===== src/rtl/led_event_sequencer.sv =====
// Event sequencer for the RGB status LED: buffers fault/pick/drop events in a
// small FIFO and shows each as a one-hot flag for HOLD_CYCLES, then a GAP_CYCLES blank.
module led_event_sequencer #(
   parameter int HOLD_CYCLES = 50_000_000,
   parameter int GAP_CYCLES  = 5_000_000,
   parameter int DEPTH       = 4,
   parameter int CNT_W       = 26
) (
   input  logic       clk_50M,
   input  logic       reset,
   input  logic       ev_valid,
   output logic       ev_ready,
   input  logic [1:0] ev_unit,
   input  logic [1:0] ev_type,
   output logic [1:0] unitlist,
   output logic       i_fault,
   output logic       p_block,
   output logic       b_drop,
   output logic       busy,
   output logic       err_ill,
   output logic       overflow
);

   localparam int PTR_W = $clog2(DEPTH);

   localparam logic [1:0] IDLE = 2'd0;
   localparam logic [1:0] SHOW = 2'd1;
   localparam logic [1:0] GAP  = 2'd2;

   localparam logic [CNT_W-1:0] HOLD_LOAD = CNT_W'(HOLD_CYCLES - 1);
   localparam logic [CNT_W-1:0] GAP_LOAD  = CNT_W'(GAP_CYCLES - 1);

   // Each entry is {unit, type}.
   logic [3:0]       mem [DEPTH];
   logic [PTR_W-1:0] wr_ptr;
   logic [PTR_W-1:0] rd_ptr;
   logic [PTR_W:0]   count;

   logic [1:0]       state;
   logic [CNT_W-1:0] cnt;

   logic             full;
   logic             empty;
   logic             accept;
   logic             legal;
   logic             push;
   logic             pop;
   logic [3:0]       head;

   assign full     = (count == (PTR_W+1)'(DEPTH));
   assign empty    = (count == '0);
   assign ev_ready = !full;
   assign accept   = ev_valid && ev_ready;
   assign legal    = (ev_unit != 2'd3) && (ev_type != 2'd0);
   // Illegal events complete the handshake but never occupy a slot.
   assign push     = accept && legal;
   assign pop      = (state == IDLE) && !empty;
   assign head     = mem[rd_ptr];
   assign busy     = (state != IDLE) || !empty;

   // NOTE: the storage array has no reset; pointers and count define validity,
   // so clearing them is enough and the array can map onto plain RAM/registers.
   always_ff @(posedge clk_50M) begin
      if (push) mem[wr_ptr] <= {ev_unit, ev_type};
   end

   // NOTE: every sequential block uses non-blocking assignments so all flops
   // see pre-edge values, independent of block evaluation order.
   always_ff @(posedge clk_50M or posedge reset) begin
      if (reset) begin
         wr_ptr <= '0;
         rd_ptr <= '0;
         count  <= '0;
      end else begin
         if (push) wr_ptr <= wr_ptr + PTR_W'(1);
         if (pop)  rd_ptr <= rd_ptr + PTR_W'(1);
         case ({push, pop})
            2'b10:   count <= count + (PTR_W+1)'(1);
            2'b01:   count <= count - (PTR_W+1)'(1);
            default: count <= count;
         endcase
      end
   end

   always_ff @(posedge clk_50M or posedge reset) begin
      if (reset) begin
         err_ill  <= 1'b0;
         overflow <= 1'b0;
      end else begin
         err_ill  <= accept && !legal;
         overflow <= overflow || (ev_valid && !ev_ready);
      end
   end

   always_ff @(posedge clk_50M or posedge reset) begin
      if (reset) begin
         state    <= IDLE;
         cnt      <= '0;
         unitlist <= 2'd0;
         i_fault  <= 1'b0;
         p_block  <= 1'b0;
         b_drop   <= 1'b0;
      end else begin
         case (state)
            IDLE: begin
               if (pop) begin
                  unitlist <= head[3:2];
                  i_fault  <= (head[1:0] == 2'd1);
                  p_block  <= (head[1:0] == 2'd2);
                  b_drop   <= (head[1:0] == 2'd3);
                  cnt      <= HOLD_LOAD;
                  state    <= SHOW;
               end
            end
            SHOW: begin
               if (cnt == '0) begin
                  i_fault <= 1'b0;
                  p_block <= 1'b0;
                  b_drop  <= 1'b0;
                  cnt     <= GAP_LOAD;
                  state   <= GAP;
               end else begin
                  cnt <= cnt - CNT_W'(1);
               end
            end
            GAP: begin
               if (cnt == '0) state <= IDLE;
               else           cnt   <= cnt - CNT_W'(1);
            end
            default: state <= IDLE;
         endcase
      end
   end

endmodule


===== config.mk =====
export PLATFORM = ihp-sg13g2
export DESIGN_NAME = led_event_sequencer
export DESIGN_NICKNAME = d
export VERILOG_FILES = /design/src/rtl/led_event_sequencer.sv
export SDC_FILE = /design/constraint.sdc
export NUM_CORES = 1
export LEC_CHECK = 0
export ABC_AREA = 1
export BUFFER_PORTS_ARGS = -buffer_cell sg13g2_buf_2
export CELL_PAD_IN_SITES_DETAIL_PLACEMENT = 0
export CELL_PAD_IN_SITES_GLOBAL_PLACEMENT = 1
export CORE_ASPECT_RATIO = 1.25
export CORE_MARGIN = 24
export CORE_UTILIZATION = 40
export DETAILED_ROUTE_END_ITERATION = 8
export GPL_ROUTABILITY_DRIVEN = 0
export MAX_ROUTING_LAYER = Metal4
export PLACE_DENSITY = 0.79
export SLEW_MARGIN = 10
export SYNTH_ARGS = -nofsm -noshare
export SYNTH_HDL_FRONTEND = slang
export SYNTH_SLANG_ARGS = --single-unit

===== constraint.sdc =====
create_clock -name clk_50M -period 2.2 [get_ports clk_50M]
set_input_delay 0.66 -clock clk_50M [delete_from_list [all_inputs] [get_ports clk_50M]]
set_output_delay 0.66 -clock clk_50M [all_outputs]
set_load 0.02 [all_outputs]

==> results by group, run 1 <==
Worst setup path
  • Cells on worst reg2reg path: 14
  • CP peak stage delay: 0.21 ns
  • Critical path's slowest cell: dfrbpq_1
  • Worst path depth: 14
  • Worst setup SP type: register
  • WP buf/inv: 2
  • Critical Path AT: 2.19 ns
  • Worst endpoint required time: 2.41 ns
  • Worst-path cell chain: nor2_2 -> nand4_1 -> nor3_2 -> nand3_1 -> nor3_2 -> nand3_1 -> nor3_2 -> nand2_1 -> nand2_1 -> nand2_2 -> buf_4 -> buf_2 -> nor2_1 -> nor2_1
  • CP Capture Type: register
  • CP dominant cell by count: nor3_2
  • CP Class: reg2reg
  • Max FO, Critical Path: 8
  • Worst path top cell family by delay: simple AND/OR/NAND/NOR gates

Pwr
  • Peak VDD IR: 4.395 mV
  • Pwr Density: 462.0 mW/mm2
  • Combinational Power Share: 9.2%
  • Leak: approximately 450 nW
  • Sequential share of power: around three fifths
  • Tot Pwr: roughly 2.8 mW
  • Clock power share: 30.7%
  • Sw frac: 18.53%
  • P_sw: 0.5185 mW
  • P_int: 2.278 mW

Detailed routing
  • # DRC: 0
  • 1st-iter DRT viols: 80
  • Post-DRT Antenna Nets: 0
  • WL Metal2: 4924 um
  • Metal3 wire len: 3249 um
  • Via density: 5.570
  • DR pass1 iterations: 4
  • Total Wirelength: 8332 um
  • Metal4 WL post-DR: 158 um
  • Drt wl/cell: 19.89 um
  • Via Count: 2334

GRT
  • Largest net degree at the start of global routing: 17
  • Vias in the first global route: 2408
  • Overflow after GRT: 0
  • Antenna violations before repair: 0
  • First-pass GRT wire length: 13870 um
  • GRT Overall Usage: roughly 6.5%

CTS
  • Clock Latency Late Sink: 0.33 ns
  • Cts bufs inserted: 17
  • Cts hold-fix bufs: 0
  • CTS sink count: 58
  • Post-CTS sizing: 0
  • Setup Buffers After CTS: 0
  • Maximum level of the CTS H-tree: 4
  • Clock transition at path regs: roughly 0.030 ns
  • CTS tree: done
  • Root Buffer: buf_4
  • Clock Path Buffers: 2

Floorplanning
  • Core Box Area: 0.01281 mm2
  • # Taps: 0
  • Ports: 16
  • Initial Util: 41.31%
  • Die height: 176.6 um
  • Die area: 0.02665 mm2
  • # rows: 33
  • Die width: between 150 and 200 um

Timing
  • Clock Skew: 0.004151 ns
  • Final setup vio count: 0
  • Setup TNS: 0 ns
  • Max-fanout violation count: 1
  • Pins Over Slew Limit: 0
  • Relative slew slack: roughly nine tenths
  • Max Fclk: 506.2 MHz
  • Hold_ws: 0.2812 ns
  • Final Hold Fails: 0
  • Fin crit share: 89.80%
  • Worst slew pin tran: 0.2831 ns
  • Fin worst setup slack: 0.2243 ns
  • Fin crit period: 1.976 ns

Placement
  • Placement Setup Slack: 0.2151 ns
  • Detailed placement HPWL: 6241 um
  • Dpl cell area: 0.005616 mm2
  • Port Buf Inserts: 15

Logic synthesis
  • Largest area contributor in the netlist: dfrbpq_1
  • #FFs+latches synth: 58
  • Post-synthesis cell area: 0.005293 mm2
  • Mapped Cells: 352
  • Share of the synthesized area in the top cell type: 53.69%
  • Dominant cells by area after synthesis: dfrbpq_1, nand2_1, o21ai_1
  • Register area share after synthesis: 53.69%
  • Syn_area_per_cell: 15.04 um2
  • Synth unique cells: 24
  • Synth Warn #: 1

Finish
  • Ant diodes: 0
  • Fillers: 762
  • Share of cells above drive strength 1: under 10%
  • Post-layout nets: 422
  • Area growth, synth to finish: 14.40%
  • Finished Cell Area: 0.006055 mm2

Run status
  • Failing checks: max-fanout violations
  • Status: complete, but fails checks

Hold path
  • Hold Crit Class: reg2reg
  • Min-Delay Path Depth: 1

Run
  • MaxCap Viol Count: 0
cell families (layout without fill, tap and decap cells):
| group | Yosys count | in the layout | share of synthesized area [%] |
|---|---|---|---|
| compound gates | 69 | 69 | 11.93 |
| xor+xnor | 14 | 14 | 3.840 |
| buf+inv | 50 | 102 | 5.828 |
| flops | 58 | 58 | 53.69 |
| mux | 2 | 2 | 0.6856 |
| simple gates | 158 | 158 | 23.89 |
| other cells | 1 | 16 | 0.1371 |
synthesized netlist by cell type, drive strengths merged:
| master | instances |
|---|---|
| a21o | 1 |
| a21oi | 23 |
| a22oi | 1 |
| and2 | 1 |
| buf | 8 |
| dfrbpq | 58 |
| inv | 42 |
| mux2 | 2 |
| nand2 | 62 |
| nand2b | 4 |
| nand3 | 16 |
| nand4 | 3 |
| nor2 | 52 |
| nor2b | 12 |
| nor3 | 6 |
| nor4 | 2 |
| o21ai | 44 |
| tiehi | 1 |
| xnor2 | 11 |
| xor2 | 3 |
routing by layer:
metal / part of all wire [%] / track usage (%)
Metal5: 0 / -
Metal2: 59 / 12.04
Metal4: 1.9 / 0
Metal3: 39 / 7.202
cell usage in the layout, fill, tap and decap left out, drive strengths merged:
cell type / count
nand2: 62
dfrbpq: 58
buf: 54
nor2: 52
inv: 48
o21ai: 44
a21oi: 23
nand3: 16
tiehi: 16
nor2b: 12
xnor2: 11
nor3: 6
nand2b: 4
nand4: 3
xor2: 3
nor4: 2
mux2: 2
a22oi: 1
a21o: 1
and2: 1
final cells by class:
type                    instances  area (um2)  area share (%)
multi-input cells             243        2136           35.27
flip-flops and latches         58        2841           46.93
tie cells                      16       116.1           1.918
clock buffers                  17       391.9           6.473
inverters                      42       228.6           3.776
clock inverters                 6       32.66          0.5394
repair buffers                 37       308.4           5.094
sequential cells by signal, indices dropped and copies added (netlist names):
signal / cells
b_drop: 1
cnt: 26
count: 3
err_ill: 1
i_fault: 1
mem: 16
overflow: 1
p_block: 1
rd_ptr: 2
state: 2
unitlist: 2
wr_ptr: 2
worst paths after layout:
kind	from	endpoint	slack [ns]
max in group asynchronous	reset	cnt[7]	1.15
hold reg to reg	wr_ptr[0]	wr_ptr[0]	0.28
min in group asynchronous	reset	count[2]	0.59
hold / removal	wr_ptr[0]	wr_ptr[0]	0.28
setup reg to reg	cnt[0]	cnt[5]	0.22
setup / recovery	cnt[0]	cnt[5]	0.22
stage by stage:
step           instances  utilization (%)
6_report             419            47.25
5_1_grt              419            47.25
4_1_cts              417            47.14
3_5_place_dp         394            43.83
3_3_place_gp         394            43.83
2_1_floorplan        367                -
power groups by stage:
| stage | Clock, mW | Sequential (mW) | Combinational [mW] |
|---|---|---|---|
| final | 0.858 | 1.68 | 0.258 |
| after floorplan | 0 | 1.68 | 0.196 |
| after CTS | 0.880 | 1.68 | 0.260 |
| after detailed placement | 0 | 1.69 | 0.256 |
| after global placement | 0 | 1.69 | 0.246 |
| after global routing | 0.931 | 1.69 | 0.300 |
Note: power is estimated with default switching activity, not from simulation.
==> run 2, diff against run 1 <==
--- a/config.mk
+++ b/config.mk
@@ -11,11 +11,11 @@
 export CELL_PAD_IN_SITES_GLOBAL_PLACEMENT = 1
 export CORE_ASPECT_RATIO = 1.25
 export CORE_MARGIN = 24
-export CORE_UTILIZATION = 40
+export CORE_UTILIZATION = 48
 export DETAILED_ROUTE_END_ITERATION = 8
 export GPL_ROUTABILITY_DRIVEN = 0
 export MAX_ROUTING_LAYER = Metal4
-export PLACE_DENSITY = 0.79
+export PLACE_DENSITY = 0.9
 export SLEW_MARGIN = 10
 export SYNTH_ARGS = -nofsm -noshare
 export SYNTH_HDL_FRONTEND = slang
==> run 2 against run 1 <==
The run still ends with max-fanout violations unresolved. Total power down 0.31%. Clock power about the same. Setup slack better by 0.029 ns. First-iteration DRC count up 120%. Flip-flop and latch count unchanged. Core utilization up 9.6 points. Routed wire length down 2.5%. Fmax up 1.5%. Register-to-register slack better by 0.03 ns. Non-clock buffer count down 2.
==> results by group, run 2 (synthesized netlist as in run 1, its figures left out) <==
Worst setup path
  • Max FO, Critical Path: 8
  • WP buf/inv: 2
  • Critical Path AT: 2.14 ns
  • CP dominant cell by count: nor3_2
  • Worst setup SP type: register
  • Worst endpoint required time: 2.39 ns
  • Worst-path cell chain: nor2_2 -> nand4_1 -> buf_2 -> nor3_2 -> nand3_1 -> nor3_2 -> nand3_1 -> nor3_2 -> nand2_1 -> nand2_1 -> nand2_2 -> buf_1 -> o21ai_1
  • CP Capture Type: register
  • CP Class: reg2reg
  • Worst path top cell family by delay: simple AND/OR/NAND/NOR gates
  • CP peak stage delay: approximately 0.21 ns
  • Critical path's slowest cell: dfrbpq_1

CTS
  • Cts hold-fix bufs: 0
  • CTS sink count: 58
  • Clock Path Buffers: 2
  • Root Buffer: buf_4
  • CTS tree: done
  • Cts bufs inserted: 17
  • Setup Buffers After CTS: 0
  • Post-CTS sizing: 0
  • Clock transition at path regs: roughly 0.030 ns
  • Clock Latency Late Sink: 0.33 ns
  • Maximum level of the CTS H-tree: 4

Pwr
  • Pwr Density: between 400 and 500 mW/mm2
  • Leak: 313.2 nW
  • Tot Pwr: 2.789 mW
  • Peak VDD IR: around 8 mV

Finish
  • Ant diodes: 0
  • Fillers: 602
  • Area growth, synth to finish: 13.99%
  • Largest register FFs: 26
  • Most frequent cells in the layout: nand2_1, dfrbpq_1, nor2_1
  • Largest reg by FF count: cnt
  • Post-layout nets: 420
  • Biggest regs: cnt: 26 flops, mem: 16 flops, count: 3 flops
  • Share of cells above drive strength 1: 9.592%
  • Final Util: 56.84%
  • Commonest non-fill, non-tap cell in the layout: nand2_1
  • Finished Cell Area: 0.006033 mm2

Detailed routing
  • Metal4 WL post-DR: 156 um
  • # DRC: 0
  • Via Count: 2380
  • 1st-iter DRT viols: 174
  • DR pass1 iterations: 4
  • WL Metal2: just under 5000 um
  • Metal3 wire len: 3088 um
  • Drt wl/cell: 19.49 um
  • Post-DRT Antenna Nets: 0
  • Total Wirelength: around 8000 um
  • Via density: 5.707

Placement
  • Detailed placement HPWL: approximately 6000 um
  • Dpl cell area: 0.005585 mm2
  • Placement Setup Slack: 0.2171 ns
  • Port Buf Inserts: 15

Timing
  • Hold_ws: 0.2816 ns
  • Pins Over Slew Limit: 0
  • Max Fclk: 513.7 MHz
  • Clock Skew: 0.004021 ns
  • Fin worst setup slack: around 0.25 ns
  • Fin crit share: 88.49%
  • Max-fanout violation count: 1
  • Fin crit period: a little under 2 ns
  • Relative slew slack: 85.29%
  • Final Hold Fails: 0
  • Worst slew pin tran: between 0.3 and 0.4 ns
  • Final setup vio count: 0

GRT
  • First-pass GRT wire length: about 14000 um
  • Antenna violations before repair: 0
  • GRT Overall Usage: 7.342%
  • Largest net degree at the start of global routing: 17
  • Overflow after GRT: 0
  • Vias in the first global route: approximately 2400

Floorplanning
  • Die height: 165.4 um
  • Die width: around 140 um
  • Core Box Area: 0.01061 mm2
  • Die area: around 0.023 mm2
  • # Taps: 0
  • # rows: 30
  • Initial Util: between 40% and 50%
  • Ports: 16

Run status
  • Failing checks: max-fanout violations
  • Status: complete, but fails checks

Hold path
  • Hold Crit Class: reg2reg

Run
  • MaxCap Viol Count: 0
## run 2: worst paths after layout
kind,startpoint,end,slack (ns),depth (start not counted)
worst max-delay path,cnt[0],cnt[18],0.25,13
worst min-delay path,overflow,overflow,0.28,2
worst max register to register,cnt[0],cnt[18],0.25,13
worst min register to register,overflow,overflow,0.28,2
max in group asynchronous,reset,state[1],1.14,4
min in group asynchronous,reset,cnt[15],0.65,2
## run 2: report_power, final
part	internal (mW)	switching, mW
clock network	0.555	0.301
logic	0.0996	0.150
registers	1.62	0.0615
total	2.28	0.512
## run 2: final cells by class
type                            count  area (um2)  share of cell area, %
Inverter                           42       228.6                  3.789
Clock inverter                      6       32.66                 0.5414
Multi-Input combinational cell    243        2136                  35.40
Tie cell                           16       116.1                  1.925
Clock buffer                       17       391.9                  6.496
Timing Repair Buffer               35       286.7                  4.752
Sequential cell                    58        2841                  47.10
## run 2: worst reg2reg max path: cells and delay by family, from the launching register on
family | cells | stage delay (ns)
AO/OA/AOI/OAI | 1 | 0.13
buffers and inverters | 2 | 0.28
flip-flops | 1 | 0.21
AND/OR/NAND/NOR | 10 | 1.18
## run 2: layer usage
layer   part of all wire [%]  global-route usage [%]  vias up
Metal4                   1.9                       0        0
Metal2                    60                   14.66     1044
Metal3                    38                   7.358       52
Metal1                     -                       -     1284
Metal5                     0                       -        -
## run 2: per-stage QoR
step           setup TNS (ns)  cells
2_1_floorplan               0    367
3_3_place_gp                0    391
3_5_place_dp                0    391
4_1_cts                     0    414
5_1_grt             -0.009893    417
6_report                    0    417
==> run 3, diff against run 2 <==
--- a/config.mk
+++ b/config.mk
@@ -5,17 +5,16 @@
 export SDC_FILE = /design/constraint.sdc
 export NUM_CORES = 1
 export LEC_CHECK = 0
-export ABC_AREA = 1
 export BUFFER_PORTS_ARGS = -buffer_cell sg13g2_buf_2
 export CELL_PAD_IN_SITES_DETAIL_PLACEMENT = 0
 export CELL_PAD_IN_SITES_GLOBAL_PLACEMENT = 1
 export CORE_ASPECT_RATIO = 1.25
 export CORE_MARGIN = 24
-export CORE_UTILIZATION = 48
+export CORE_UTILIZATION = 50
 export DETAILED_ROUTE_END_ITERATION = 8
 export GPL_ROUTABILITY_DRIVEN = 0
 export MAX_ROUTING_LAYER = Metal4
-export PLACE_DENSITY = 0.9
+export PLACE_DENSITY = 0.91
 export SLEW_MARGIN = 10
 export SYNTH_ARGS = -nofsm -noshare
 export SYNTH_HDL_FRONTEND = slang
==> run 3 against run 2 <==
The flow still finishes with violations (max-fanout violations). Routed wire length rose by 9.4%. Core utilization rose by 1.2 points. Register-to-register slack improved by 0.25 ns. Non-clock buffer count did not move.
==> results by group, run 3 <==
Worst setup path
  • Cells on worst reg2reg path: 8
  • CP Capture Type: output port
  • CP Class: reg2out
  • Worst endpoint required time: 1.54 ns
  • Max FO, Critical Path: 7
  • Worst setup SP type: register
  • Critical Path AT: 1.13 ns

Timing
  • RSZ-0062 raised after global routing: false
  • Final Hold Fails: 0
  • Fin worst setup slack: approximately 0.41 ns
  • Max Fclk: 558.7 MHz
  • Clock Skew: 0.002905 ns
  • Worst slew pin tran: 0.3639 ns
  • Fin crit share: 81.35%
  • Final setup vio count: 0
  • Fin crit period: 1.790 ns
  • Pins Over Slew Limit: 0
  • Max-fanout violation count: 1
  • Setup TNS: 0 ns
  • Relative slew slack: 85.49%

Run status
  • Status: complete, but fails checks
  • Failing checks: max-fanout violations

Pwr
  • Sw frac: 17.66%
  • P_int: 2.380 mW
  • Tot Pwr: 2.891 mW
  • Clock power share: 29.9%
  • Pwr Density: 471.6 mW/mm2
  • P_sw: between 0.5 and 0.6 mW
  • Combinational Power Share: approximately a tenth
  • Peak VDD IR: approximately 5.5 mV
  • Leak: around 310 nW
  • Sequential share of power: 60.5%

CTS
  • Clock transition at path regs: 0.03 ns
  • Cts hold-fix bufs: 0
  • CTS sink count: between 50 and 60
  • Root Buffer: buf_4
  • Setup Buffers After CTS: 0
  • CTS tree: done
  • Clock Latency Late Sink: 0.33 ns
  • Post-CTS sizing: 0
  • Clock Path Buffers: 2
  • Cts bufs inserted: 17
  • Maximum level of the CTS H-tree: 4

Floorplanning
  • # Taps: 0
  • # rows: 30
  • Die area: 0.02331 mm2
  • Ports: 16
  • Die height: 164.8 um
  • Core Box Area: 0.01056 mm2
  • Initial Util: 51.68%
  • Die width: 141.4 um

GRT
  • Largest net degree at the start of global routing: 17
  • GRT Overall Usage: 8.119%
  • Vias in the first global route: between 2000 and 2500
  • Antenna violations before repair: 0
  • First-pass GRT wire length: 14820 um
  • Overflow after GRT: 0

Finish
  • Area growth, synth to finish: 12.30%
  • Largest reg by FF count: cnt
  • Most frequent cells in the layout: dfrbpq_1, o21ai_1, mux2_1, nand2_1, buf_2
  • Cell Count, Final, Fillers Out: 355
  • Post-layout nets: 358
  • Largest register FFs: 26
  • Share of cells above drive strength 1: 12.96%
  • Ant diodes: 0
  • Commonest non-fill, non-tap cell in the layout: dfrbpq_1
  • Biggest regs: cnt: 26 flops, mem: 16 flops, count: 3 flops

Logic synthesis
  • Ys flop type: dfrbpq_1
  • Mapped Cells: 294
  • Register area share after synthesis: ~52%
  • #FFs+latches synth: 58
  • Share of the synthesized area in the top cell type: 52.06%
  • Largest area contributor in the netlist: dfrbpq_1
  • Most common cell in the netlist: dfrbpq_1
  • Commonest cells in the netlist: dfrbpq_1, o21ai_1, mux2_1, nand2_1, nor2_1
  • Synth Warn #: 1
  • Syn_area_per_cell: 18.56 um2
  • Synth unique cells: 38
  • Post-synthesis cell area: 0.005458 mm2
  • Dominant cells by area after synthesis: dfrbpq_1, o21ai_1, mux2_1

Run
  • MaxCap Viol Count: 0

Detailed routing
  • Drt wl/cell: around 25 um
  • 1st-iter DRT viols: between 80 and 90
  • # DRC: 0
  • Total Wirelength: about 9000 um
  • DR pass1 iterations: 4
  • Via density: 6.372
  • Post-DRT Antenna Nets: 0
  • Via Count: 2262

Placement
  • Detailed placement HPWL: 6651 um
  • # placed instances: 332
  • Placement Setup Slack: 0.4242 ns
  • Port Buf Inserts: 15

Hold path
  • Hold Crit Class: reg2reg
  • Min-Delay Path Depth: 1
## run 3: cell count changes after synthesis, moves of 6 or more
cell     before  now
inv_1        42   10
nor2b_1      12    6
a21o_1        1    9
nand2_1      61   20
nor2_1       51   16
a21oi_1      23   13
mux2_1        2   20
## run 3: critical path, stage by stage (launching register included)
cell      delay (ns)
dfrbpq_1        0.21
buf_1           0.16
nor2_1          0.20
nand2_1         0.11
buf_2           0.12
## run 3: worst paths after layout
kind	startpoint	endpoint	slack, ns
setup / recovery	state[0]	busy	0.41
hold / removal	overflow	overflow	0.28
setup reg to reg	cnt[0]	cnt[4]	0.50
hold reg to reg	overflow	overflow	0.28
max in group asynchronous	reset	cnt[18]	1.10
min in group asynchronous	reset	err_ill	0.68
## run 3: power groups by stage
stage	Sequential [mW]	Combinational (mW)	Clock, mW
4_1_cts	1.75	0.282	0.877
6_report	1.75	0.279	0.864
3_3_place_gp	1.76	0.273	0
5_1_grt	1.77	0.313	0.932
2_1_floorplan	1.73	0.224	0
3_5_place_dp	1.76	0.281	0
## run 3: final cells by class
type | instances | area [um2]
Inverter | 10 | 54.43
Tie cell | 16 | 116.1
Timing Repair Buffer | 35 | 288.5
Fill cell | 571 | 4431
Clock buffer | 17 | 391.9
Clock inverter | 6 | 32.66
Sequential cell | 58 | 2841
Multi-Input combinational cell | 213 | 2404
## run 3: through the flow
| stage | instance area [um2] | hold slack (ns) | util, % |
|---|---|---|---|
| 4_1_cts | 6129 | 0.2839 | 58.04 |
| 6_report | 6129 | 0.2805 | 58.04 |
| 2_1_floorplan | 5567 | 0.2715 | - |
| 3_5_place_dp | 5704 | 0.2752 | 54.02 |
| 3_3_place_gp | 5704 | 0.2745 | 54.02 |
| 5_1_grt | 6129 | 0.2927 | 58.04 |
## run 3: cell families after synthesis
logic type | Yosys count | share of synthesized area [%]
compound gates | 69 | 12.50
xor+xnor | 8 | 2.128
buf+inv | 22 | 3.757
flops | 58 | 52.06
mux | 25 | 9.807
other cells | 1 | 0.1330
simple gates | 111 | 19.61
## run 3: metal layers
metal / track usage [%] / share of wire [%] / wire, um / vias up
Metal1: - / - / - / 1205
Metal2: 15.50 / 58 / 5133 / 1019
Metal4: 0.1420 / 2.8 / 248 / 0
Metal5: - / 0 / 0 / -
Metal3: 8.572 / 39 / 3509 / 38
